`src/rtl/fetch_thread_sched.sv`:
```
// rtl/fetch_thread_sched.sv - round-robin 4-thread PC generator feeding the IF/ID register
// Issues one active thread per enabled cycle; branch redirects bypass into the same-cycle fetch.
module fetch_thread_sched #(
  parameter int              PC_W     = 10,
  parameter logic [PC_W-1:0] RESET_PC = '0
) (
  input  logic            clk,
  input  logic            rst_n,
  input  logic            en,
  input  logic [3:0]      thread_active,
  input  logic            br_valid,
  input  logic [1:0]      br_tid,
  input  logic [PC_W-1:0] br_target,
  output logic [PC_W-1:0] IF_pc,
  output logic [1:0]      IF_tid,
  output logic            IF_valid
);

  logic [PC_W-1:0] pc_q [4];
  logic [PC_W-1:0] pc_d [4];
  logic [1:0]      last_tid_q, last_tid_d;
  logic [PC_W-1:0] if_pc_q, if_pc_d;
  logic [1:0]      if_tid_q, if_tid_d;
  logic            if_valid_q, if_valid_d;

  logic [1:0]      sel;
  logic            sel_found;
  logic            issue;
  logic            br_hits_sel;
  logic [PC_W-1:0] addr;

  // Search starts just after the last issued thread and ends on it, so a lone
  // active thread is picked every cycle.
  always_comb begin
    sel       = '0;
    sel_found = 1'b0;
    for (int k = 1; k <= 4; k++) begin
      if (!sel_found && thread_active[last_tid_q + 2'(k)]) begin
        sel       = last_tid_q + 2'(k);
        sel_found = 1'b1;
      end
    end
  end

  assign issue       = en && sel_found;
  assign br_hits_sel = br_valid && (br_tid == sel);
  assign addr        = br_hits_sel ? br_target : pc_q[sel];

  always_comb begin
    for (int i = 0; i < 4; i++) begin
      pc_d[i] = pc_q[i];
      if (issue && (sel == 2'(i))) begin
        pc_d[i] = addr + PC_W'(1);
      end else if (br_valid && (br_tid == 2'(i))) begin
        // Non-issued redirect lands even while stalled or inactive.
        pc_d[i] = br_target;
      end
    end
  end

  always_comb begin
    last_tid_d = last_tid_q;
    if_pc_d    = if_pc_q;
    if_tid_d   = if_tid_q;
    if_valid_d = if_valid_q;
    if (en) begin
      if (sel_found) begin
        last_tid_d = sel;
        if_pc_d    = addr;
        if_tid_d   = sel;
        if_valid_d = 1'b1;
      end else begin
        if_valid_d = 1'b0;
      end
    end
  end

  always_ff @(posedge clk or negedge rst_n) begin
    if (!rst_n) begin
      for (int i = 0; i < 4; i++) begin
        pc_q[i] <= RESET_PC;
      end
      last_tid_q <= 2'd3;
      if_pc_q    <= RESET_PC;
      if_tid_q   <= 2'd0;
      if_valid_q <= 1'b0;
    end else begin
      for (int i = 0; i < 4; i++) begin
        pc_q[i] <= pc_d[i];
      end
      last_tid_q <= last_tid_d;
      if_pc_q    <= if_pc_d;
      if_tid_q   <= if_tid_d;
      if_valid_q <= if_valid_d;
    end
  end

  assign IF_pc    = if_pc_q;
  assign IF_tid   = if_tid_q;
  assign IF_valid = if_valid_q;

endmodule

```
`config.mk`:
```
export PLATFORM = asap7
export DESIGN_NAME = fetch_thread_sched
export DESIGN_NICKNAME = d
export VERILOG_FILES = /design/src/rtl/fetch_thread_sched.sv
export SDC_FILE = /design/constraint.sdc
export NUM_CORES = 1
export LEC_CHECK = 0
export BUFFER_PORTS_ARGS = -buffer_cell BUFx2_ASAP7_75t_R
export CAP_MARGIN = 20
export CORE_AREA = 1 1 14.9 15.1
export CORNER = BC
export CTS_CLUSTER_DIAMETER = 15
export DETAILED_ROUTE_END_ITERATION = 10
export DIE_AREA = 0 0 15.9 16.1
export HOLD_SLACK_MARGIN = 3.0
export PLACE_DENSITY = 0.58
export SETUP_SLACK_MARGIN = 50.0
export SLEW_MARGIN = 20
export SYNTH_ARGS = -nofsm -noshare
export SYNTH_HDL_FRONTEND = slang
export SYNTH_SLANG_ARGS = --single-unit
```
`constraint.sdc`:
```
# times in ps, capacitances in fF
create_clock -name clk -period 411 [get_ports clk]
set_input_delay 41.1 -clock clk [delete_from_list [all_inputs] [get_ports clk]]
set_output_delay 41.1 -clock clk [all_outputs]
set_load 2 [all_outputs]
```
# Yosys cells after proc, flatten, opt, wreduce, memory -nomap -nowiden
# Cells that the tools add are included.
totals:
  regBits: 55
  output_inout_bits: 13
  elab_cells: 77
classes:
  add_sub_neg: 4
  n_eq_ne: 7
  bitwise_logic: 1
  n_reduce_logical: 23
  n_lt_le_gt_ge: 5
  n_mux: 29
op_table:
  columns: ["op", "n"]
  rows:
  - ["10-bit 2-to-1 mux", 11]
  - ["10-bit binary-select mux with 2-bit select", 1]
  - ["1-bit logical AND", 13]
  - ["2-bit by 3-bit < comparator with 1-bit output (second input constant)", 4]
  - ["10-bit by 1-bit adder with 10-bit output (second input constant)", 1]
  - ["1-bit 2-to-1 mux", 9]
  - ["1-bit binary-select mux with 2-bit select", 4]
  - ["2-bit == test (second input constant)", 4]
  - ["2-bit 2-to-1 mux", 4]
  - ["2-bit nonzero test", 4]
  - ["2-bit adder (second input constant)", 2]
  - ["2-bit by 1-bit == test with 1-bit output (second input constant)", 2]
  - ["2-bit logical NOT", 2]
  - ["3-bit greater-or-equal comparator (second input constant)", 1]
  - ["1-bit logical NOT", 3]
  - ["2-bit NOT with 3-bit output", 1]
  - ["2-bit by 1-bit adder with 2-bit output (second input constant)", 1]
  - ["2-bit == test", 1]
  - ["2-bit AND reduction", 1]

# Logic depth before layout (Yosys ltp)
# Gate-level depths: netlist (run 1).
depth:
  word_depth: 20
  depth_mapped: 12
  mapped_depth_nobuf: 8

# Least setup slack after synthesis (run 1)
# OpenSTA, ideal clock, no wires.
synth_path:
  path_type: "reg-to-reg"
  startpoint: "reg last_tid_q[0]"
  endpoint: "reg pc_q[16] in the netlist's numbering"
  path_stages_with_launch: 12
  path_slack_ps: 97.4
  setup_ps: 14.7
  arrival_ps: 298.8
  cell_sequence: "DFFASRHQNx1 > AND2x2 > OR3x1 > BUFx3 > NAND2x2 > BUFx3 > AO221x1 > AO221x1 > AO211x2 > BUFx4f > OA31x2 > OA31x2"
synth_via:
  elab_chain_len: 20
  elab_cells_between_ends: 38
  classes_between: "add/sub: 4; eq/ne: 2; mux: 21; bitwise: 1; reduce/logical: 10"
synth_rtl:
  columns: ["element", "line", "source"]
  rows:
  - ["start, declared", "21", "logic [1:0] last_tid_q, last_tid_d;"]
  - ["start signal, assigned", "91", "last_tid_q <= last_tid_d;"]
  - ["2-bit by 1-bit adder with 2-bit output", "38, 39", null]
  - ["1-bit binary-select mux with 2-bit select", "38", "if (!sel_found && thread_active[last_tid_q + 2'(k)]) begin"]
  - ["1-bit 2-to-1 mux (implied by the code)", "38", null]
  - ["1-bit 2-to-1 mux", "38", null]
  - ["1-bit logical NOT", "38", null]
  - ["1-bit logical AND", "38", null]
  - ["1-bit 2-to-1 mux", "38", null]
  - ["1-bit logical NOT", "38", null]
  - ["[... 3 more ...]", null, null]
  - ["1-bit logical AND", "38", null]
  - ["2-bit 2-to-1 mux", "38", null]
  - ["2-bit NOT with 3-bit output (implied by the code)", "47", "assign addr = br_hits_sel ? br_target : pc_q[sel];"]
  - ["10-bit binary-select mux with 2-bit select", "47", null]
  - ["10-bit 2-to-1 mux (implied by the code) (2 in series)", "47", null]
  - ["10-bit 2-to-1 mux", "47", null]
  - ["10-bit by 1-bit adder with 10-bit output", "53", "pc_d[i] = addr + PC_W'(1);"]
  - ["10-bit 2-to-1 mux", "52", "if (issue && (sel == 2'(i))) begin"]
  - ["end signal, assigned by index", "89", "pc_q[i] <= pc_d[i];"]
  - ["end, declared", "19", "logic [PC_W-1:0] pc_q [4];"]
# Parallel ways exist; a longest one is shown, timed or not. The select of a mux whose other input is x is not followed.
# A chain may end at the register's enable or synchronous reset.

# Final worst setup path (run 1)
layout_path:
  startpoint: "reg last_tid_q[0]"
  endpoint: "reg pc_q[18] in the netlist's numbering"
# The elaborated chain is that of the path after synthesis.

==> metrics.cfg, run 1 <==
[layout]
layout-drive-gt1-share_pct=33.5
final_cells=661
syn2layout_area_growth_pct=9.59
antennaDiodeCount=0
mostFrequentLayoutCells=DFFASRHQNx1 (55), TIEHIx1 (55), NAND2x1 (53)
fillerInstances=908
fin_nets=578

[route]
drc_errors=0
vias=5079
drt_wl_total_mm=1.65
post_drt_wl_per_cell_um=2.49
via_per_inst=7.68
drt_iter0_markers=158
dr.pass1.iters=4
drtAntennaViolNets=0

[die]
core_area_um2=190
ioPinCount=33
rows=51
start_util_pct=34.8
dieArea_um2=256
die_w_um=15.9
die_h_um=16.1

[placed_design]
hpwl_mm=1.15
io_buffers=32
place_congestion=0.594
dp_cells=644

[global_route]
grt_pass1_vias=4424
grt_use_total_pct=7.74
grt_max_degree=32
grt_first_pass_wirelength_mm=2.48
overflow=0

[cts]
cts_buffer_depth=2
cts_buffers=5
clock_latency_ps=48
cts-root-buf=BUFx4
clk_pin_slew_ps=25
cts.sinks=55
cts_max_level=2
cts_tree=done

[critical_path]
reg2regPathDepth=9
r2r_slack_ps=63
cp.required_ps=447
startpoint_type=register
timing.rr.start=last_tid_q[0]$_DFFE_PN1P_
path_max_fanout=11
endpoint_kind=register
crit_arrival_ps=384
cp_top_family=compound AO/OA/AOI/OAI gates
critPathBufInv=1
slowest_stage=DFFASRHQNx1
path_class=register to register
r2r_end=pc_q[18]$_DFFE_PN0P_
path_cells=AND2x2 -> OR3x1 -> AO21x1 -> BUFx3 -> AOI221x1 -> AO31x2 -> AOI211x1 -> AOI21x1 -> OA31x2
crit_path_max_incr_delay_ps=64

[pwr]
seqPwrFrac_pct=32.7
p_per_area_mw_per_mm2=17200
switching_share_pct=41.0
leakagePower_nw=34.5
peakVddDrop_mv=3.52
p_int_uw=734
comb_power_share_pct=58.3
clkPwrFrac_pct=9.0
switching_power_uw=511

[sta]
post-route-period-util_pct=84.8
setup_viol=0
totalNegativeSetupSlack_ps=0
drv_slew=0
tightest_slew_ps=147
final.min_clock_period_ps=348
clock_skew_ps=4.22
finalHoldViolations=0
rsz0062_at_grt=false
max_freq_ghz=2.87
max_slew_margin_pct=54.1

[logic_synthesis]
ys_seq_area_share_pct=31.5
netlist_area_um2=66.1
ys_types=36
netlist_instances=493
post_synth.cell_area_avg_um2=0.134
ys_ff_latch=55
yosys_warnings=1

[min_path]
hold_class=input pin to asynchronous set/reset pin

[status]
status=finished, final reports clean

[job]
drv_cap=0

-- synthesized netlist by cell type --
| library cell | number | area [µm²] |
|---|---|---|
| OR3x1 | 27 | 2.36 |
| NOR3x2 | 1 | 0.292 |
| NOR2x1 | 10 | 0.875 |
| AO221x1 | 19 | 2.77 |
| AO31x2 | 7 | 1.63 |
| OAI21x1 | 4 | 0.467 |
| OA31x2 | 12 | 2.62 |
| INVx1 | 52 | 2.27 |
| AO211x2 | 3 | 0.700 |
| BUFx4f | 5 | 0.583 |
| NAND3x1 | 1 | 0.160 |
| DFFASRHQNx1 | 55 | 20.8 |
| NAND2x1 | 53 | 4.64 |
| AOI22x1 | 1 | 0.146 |
| BUFx3 | 4 | 0.350 |
| AO22x1 | 2 | 0.262 |
| NAND2x2 | 2 | 0.292 |
| TIEHIx1 | 1 | 0.0437 |
| BUFx2 | 35 | 2.55 |
| AOI221x1 | 15 | 3.06 |
| AND4x2 | 1 | 0.117 |
| NOR2x2 | 1 | 0.146 |
| NAND3x2 | 1 | 0.292 |
| OR4x1 | 4 | 0.408 |
| AND3x1 | 32 | 2.80 |
| BUFx6f | 3 | 0.437 |
| AND3x2 | 1 | 0.102 |
| OR2x2 | 8 | 0.700 |
| XNOR2x2 | 3 | 0.481 |
| AOI21x1 | 14 | 1.63 |
| AND2x2 | 15 | 1.31 |
| AOI211x1 | 2 | 0.350 |
| OA21x2 | 23 | 2.35 |
| OA211x2 | 49 | 5.72 |
| AND4x1 | 1 | 0.102 |
| AO21x1 | 26 | 2.27 |
-- layout make-up --
| cell class | instances | area, µm² | share of cell area (%) |
|---|---|---|---|
| tap | 102 | 2.97 | 4.10 |
| timing repair buffer | 51 | 4.10 | 5.65 |
| multi-input combinational | 338 | 39.1 | 53.9 |
| sequential | 55 | 20.8 | 28.8 |
| inverter | 52 | 2.27 | 3.14 |
| tie | 55 | 2.41 | 3.32 |
| clock inverter | 3 | 0.306 | 0.422 |
| clock buffer | 5 | 0.510 | 0.704 |
-- flip-flops by register name (all words and copies together) (netlist names) --
signal,flops
pc_q,40
IF_pc,10
IF_tid,2
last_tid_q,2
IF_valid,1
-- kinds of logic (layout without fill, tap and decap cells) --
group / count (synthesis) / in the layout / share of synthesized area (%)
XOR/XNOR: 3 / 3 / 0.727
AND/OR/NAND/NOR: 158 / 158 / 22.1
AO/OA/AOI/OAI: 177 / 177 / 36.3
flip-flops: 55 / 55 / 31.5
other: 1 / 55 / 0.0661
buffers and inverters: 99 / 111 / 9.37
-- metrics by stage --
stage               instance area (µm²)  util, %  power (mW)  setup slack [ps]  hold slack (ps)
floorplan                          68.5        -        1.04              97.4             15.3
global placement                   70.8     37.2        1.12              54.2             38.1
detailed placement                 70.8     37.2        1.12              45.3             38.8
CTS                                72.0     37.8        1.24              53.2             6.33
global route                       72.5     38.1        1.29              52.5             5.93
finish                             72.5     38.1        1.24              62.6             2.78
-- per-layer routing --
layer	up-vias	GRT usage, %	wire (µm)
M7	-	0	0
M6	0	0	0
M5	0	1.68	30
M4	20	1.80	166
M3	348	15.0	798
M2	2864	19.3	652
M1	1847	-	-
-- how the worst max path moves through the flow --
stage                               from                    to  slack [ps]  depth (start not counted)
6_report       last_tid_q[0]$_DFFE_PN1P_  pc_q[18]$_DFFE_PN0P_          63                          9
2_1_floorplan  last_tid_q[0]$_DFFE_PN1P_  pc_q[16]$_DFFE_PN0P_          97                         11
4_1_cts        last_tid_q[0]$_DFFE_PN1P_  pc_q[26]$_DFFE_PN0P_          53                          8
5_1_grt        last_tid_q[0]$_DFFE_PN1P_  pc_q[18]$_DFFE_PN0P_          53                          9
3_3_place_gp   last_tid_q[1]$_DFFE_PN1P_  pc_q[18]$_DFFE_PN0P_          54                          8
3_5_place_dp   last_tid_q[1]$_DFFE_PN1P_  pc_q[26]$_DFFE_PN0P_          45                          8
-- power groups by stage --
stage               Sequential (mW)  Combinational (mW)  Clock (mW)
floorplan                     0.395               0.641           0
global placement              0.416               0.704           0
detailed placement            0.415               0.708           0
CTS                           0.407               0.718       0.113
global route                  0.412               0.756       0.118
finish                        0.407               0.726       0.112
-- repair_timing --
item | CTS | global route
gates resized for setup | 0 | 1
setup endpoints to repair | 8 | 13
gates cloned | 0 | 0
pin swaps | 0 | 2
endpoints found under the hold margin | 1 | 0
setup buffers | 3 | 5
hold buffers | 1 | 0
No activity file was read; power rests on OpenSTA's default activity.
==> run 2, diff against run 1 <==
- ABC_AREA: default -> 1
- CORE_AREA: 1 1 14.9 15.1 -> 1 1 14.8 15
- DIE_AREA: 0 0 15.9 16.1 -> 0 0 15.8 16
- clock period: 411 -> 360 ps (I/O delays scaled with it)
==> run 2 against run 1 <==
- the flow now finishes with violations (hold timing, setup timing)
- worst hold slack worse by 3.0 ps
- non-clock buffer count up 71
- critical path depth rose by 12
- final cell count rose by 20%
- clock skew shrank 0.58 ps
- global-route usage increased by 0.24 points
- die area fell by 1.2%
- first-iteration DRC count down 70%
- fmax is 4.9% lower
- final area up 15%
- sequential share of layout area down 3.7 points
- synthesized area decreased by 1.6%
- critical path type unchanged
- highest routed layer unchanged
==> metrics.cfg, run 2 <==
[sta]
drv_slew=0  ; unchanged
fin_hold_ws_ps=-0.178  ; -2.96 ps
setup_viol=20  ; +20
rsz0062_at_grt=true
fin_ws_ps=-6.36  ; -69.0 ps
post-route-period-util_pct=102  ; +17 points
finalHoldViolations=2  ; +2
max_freq_ghz=2.73  ; -4.9%
tightest_slew_ps=132  ; -15.0 ps
max_slew_margin_pct=58.8  ; +4.7 points
final.min_clock_period_ps=366  ; +18.0 ps
clock_skew_ps=3.64  ; -0.578 ps

[layout]
regMostFlops=pc_q
fin_nets=713  ; +23%
layout-drive-gt1-share_pct=30.7  ; -2.8 points
antennaDiodeCount=0  ; unchanged
syn2layout_area_growth_pct=27.6
final_cell_area_um2=83.0  ; +15%
fillerInstances=998  ; +9.9%
mostFrequentLayoutCells=INVx1 (81), NAND2x1 (81), BUFx3 (61)
largest_reg_flops=40  ; unchanged

[die]
core_area_um2=190  ; -0.39%
rows=51  ; unchanged
start_util_pct=34.3  ; -0.42 points
dieArea_um2=253  ; -1.2%
ioPinCount=33  ; unchanged
die_w_um=15.8  ; -0.63%
die_h_um=16  ; -0.62%

[logic_synthesis]
ys_ff_latch=55  ; unchanged
yosysTopAreaCell=DFFASRHQNx1
synth_simple_gate_area_share_pct=29.9  ; +7.9 points
netlist.area_leader.share_pct=32.0  ; +0.51 points
synth_area_leaders=DFFASRHQNx1 (32%), NAND2x1 (13%), OAI21x1 (8.1%)
ys_seq_area_share_pct=32.0  ; +0.51 points
netlist_instances=530  ; +7.5%
async_reset_ff_share_pct=100  ; unchanged
yosys_warnings=1  ; unchanged
yosys-top-cells-count=NAND2x1 (94), INVx1 (90), AO21x1 (58)
synth_ff_type=DFFASRHQNx1
synth_fa_ha_area_share_pct=0  ; unchanged
synth_compound_area_share_pct=26.8  ; -9.5 points
synthXorXnorAreaFrac_pct=1.75  ; +1.0 points
ys_types=33  ; -8.3%
post_synth.cell_area_avg_um2=0.123  ; -8.5%
yosysMostFrequentCell=NAND2x1
synth_comb_area_leader=simple AND/OR/NAND/NOR gates
netlist_area_um2=65.1  ; -1.6%

[route]
drt_wl_total_mm=1.62  ; -1.8%
drt_iter0_markers=47  ; -70%
dr.pass1.iters=4  ; unchanged
drc_errors=0  ; unchanged
post_drt_wl_per_cell_um=2.03  ; -18%
drtAntennaViolNets=0  ; unchanged
via_per_inst=6.44  ; -16%
vias=5130  ; +1.0%

[job]
drv_cap=0  ; unchanged

[cts]
cts_buffer_depth=2  ; unchanged
cts_tree=done
clock_latency_ps=46  ; -2 ps
cts.sinks=55  ; unchanged
cts_buffers=5  ; unchanged
cts_max_level=2  ; unchanged
cts-root-buf=BUFx4
clk_pin_slew_ps=23  ; -2 ps

[critical_path]
reg2regPathDepth=21  ; +12
path_max_fanout=8  ; -3
r2r_end=pc_q[37]$_DFFE_PN0P_
startpoint_type=register
crit_arrival_ps=399  ; +15 ps
endpoint_kind=register
critPathLaunch=last_tid_q[0]$_DFFE_PN1P_
path_class=register to register
cp.required_ps=393  ; -54 ps
timing.rr.start=last_tid_q[0]$_DFFE_PN1P_
r2r_slack_ps=-6  ; -69 ps
critPathCapture=pc_q[37]$_DFFE_PN0P_

[placed_design]
io_buffers=32  ; unchanged
hpwl_mm=1.25  ; +8.6%
placed_area_um2=77.0  ; +8.8%
place_congestion=0.589  ; -0.93%

[global_route]
grt_max_degree=33  ; +3.1%
grt_first_pass_wirelength_mm=2.54  ; +2.4%
grt_use_total_pct=7.98  ; +0.24 points
overflow=0  ; unchanged
grt_pass1_vias=4891  ; +11%

[status]
violations=hold timing, setup timing
status=finished, violations left

[min_path]
hold_class=input pin to asynchronous set/reset pin

==> run 2: cell type report <==
type                    count  area, µm²  share of cell area, %
repair buffers            122       11.9                   14.3
tie cells                  55       2.41                   2.90
clock buffers               8      0.933                   1.12
inverters                  93       4.46                   5.37
well taps                 102       2.97                   3.58
flip-flops and latches     55       20.8                   25.1
multi-input cells         361       39.6                   47.6
==> run 2: critical path, cell delays in order (launching register included) <==
cell         delay [ps]
DFFASRHQNx1          45
BUFx6f               18
BUFx6f               14
INVx8                 8
NAND2x2               8
NAND2x2              10
NAND2x1              11
NAND2x1              17
INVx2                13
BUFx6f               17
NAND3x2              20
NAND2x2              14
NAND2x1              15
AOI21x1               8
OR2x2                18
OAI21x1              15
NOR2x2               17
NAND2x2              16
NOR2x2               19
NAND2x2              19
AOI21x1              12
OAI21x1              10
==> run 2: how the worst min path moves through the flow <==
stage / startpoint / slack [ps] / to
floorplan: rst_n / 10 / last_tid_q[0]$_DFFE_PN1P_
global placement: IF_valid$_DFFE_PN0P_ / 38 / IF_valid$_DFFE_PN0P_
detailed placement: pc_q[11]$_DFFE_PN0P_ / 39 / pc_q[11]$_DFFE_PN0P_
CTS: en / 5 / IF_valid$_DFFE_PN0P_
global route: rst_n / 5 / pc_q[6]$_DFFE_PN0P_
finish: rst_n / -0.2 / pc_q[26]$_DFFE_PN0P_
==> run 2: cell families after synthesis <==
logic type,Yosys count
and+or+nand+nor,192
AOI/OAI and AO/OA,162
buffers and inverters,113
DFF,55
xor gates and xnor gates,7
other,1
==> run 2: metrics by stage <==
stage / TNS, ps / std cells / setup WS (ps) / utilization (%)
2_1_floorplan: -1163 / 584 / -43.0 / -
3_3_place_gp: -21.1 / 762 / -2.73 / 40.6
3_5_place_dp: -65.7 / 762 / -6.29 / 40.6
4_1_cts: -1.06 / 793 / -1.06 / 43.2
5_1_grt: -396 / 796 / -16.9 / 43.8
6_report: -59.2 / 796 / -6.36 / 43.8
==> run 2: routing by layer <==
| layer | share of wire, % | vias to the layer above | wire length (µm) | GRT usage [%] |
|---|---|---|---|---|
| M4 | 6.5 | 42 | 105 | 1.34 |
| M3 | 52 | 251 | 844 | 16.9 |
| M1 | - | 1954 | - | - |
| M5 | 2.9 | 0 | 47 | 2.05 |
| M2 | 38 | 2883 | 620 | 18.3 |
| M6 | 0 | 0 | 0 | 0 |
| M7 | 0 | - | 0 | 0 |
==> run 2: timing repair <==
| item | CTS | global route |
|---|---|---|
| gates resized for setup | 39 | 21 |
| endpoints found under the setup margin | 47 | 50 |
| hold buffers | 1 | 0 |
| endpoints found under the hold margin | 1 | 0 |
| pin swaps | 47 | 25 |
| setup buffers | 22 | 3 |
Power of run 2 is left out: the tool's default activity adds up to more than one toggle a clock period on the data nets, which glitch-free logic cannot reach.
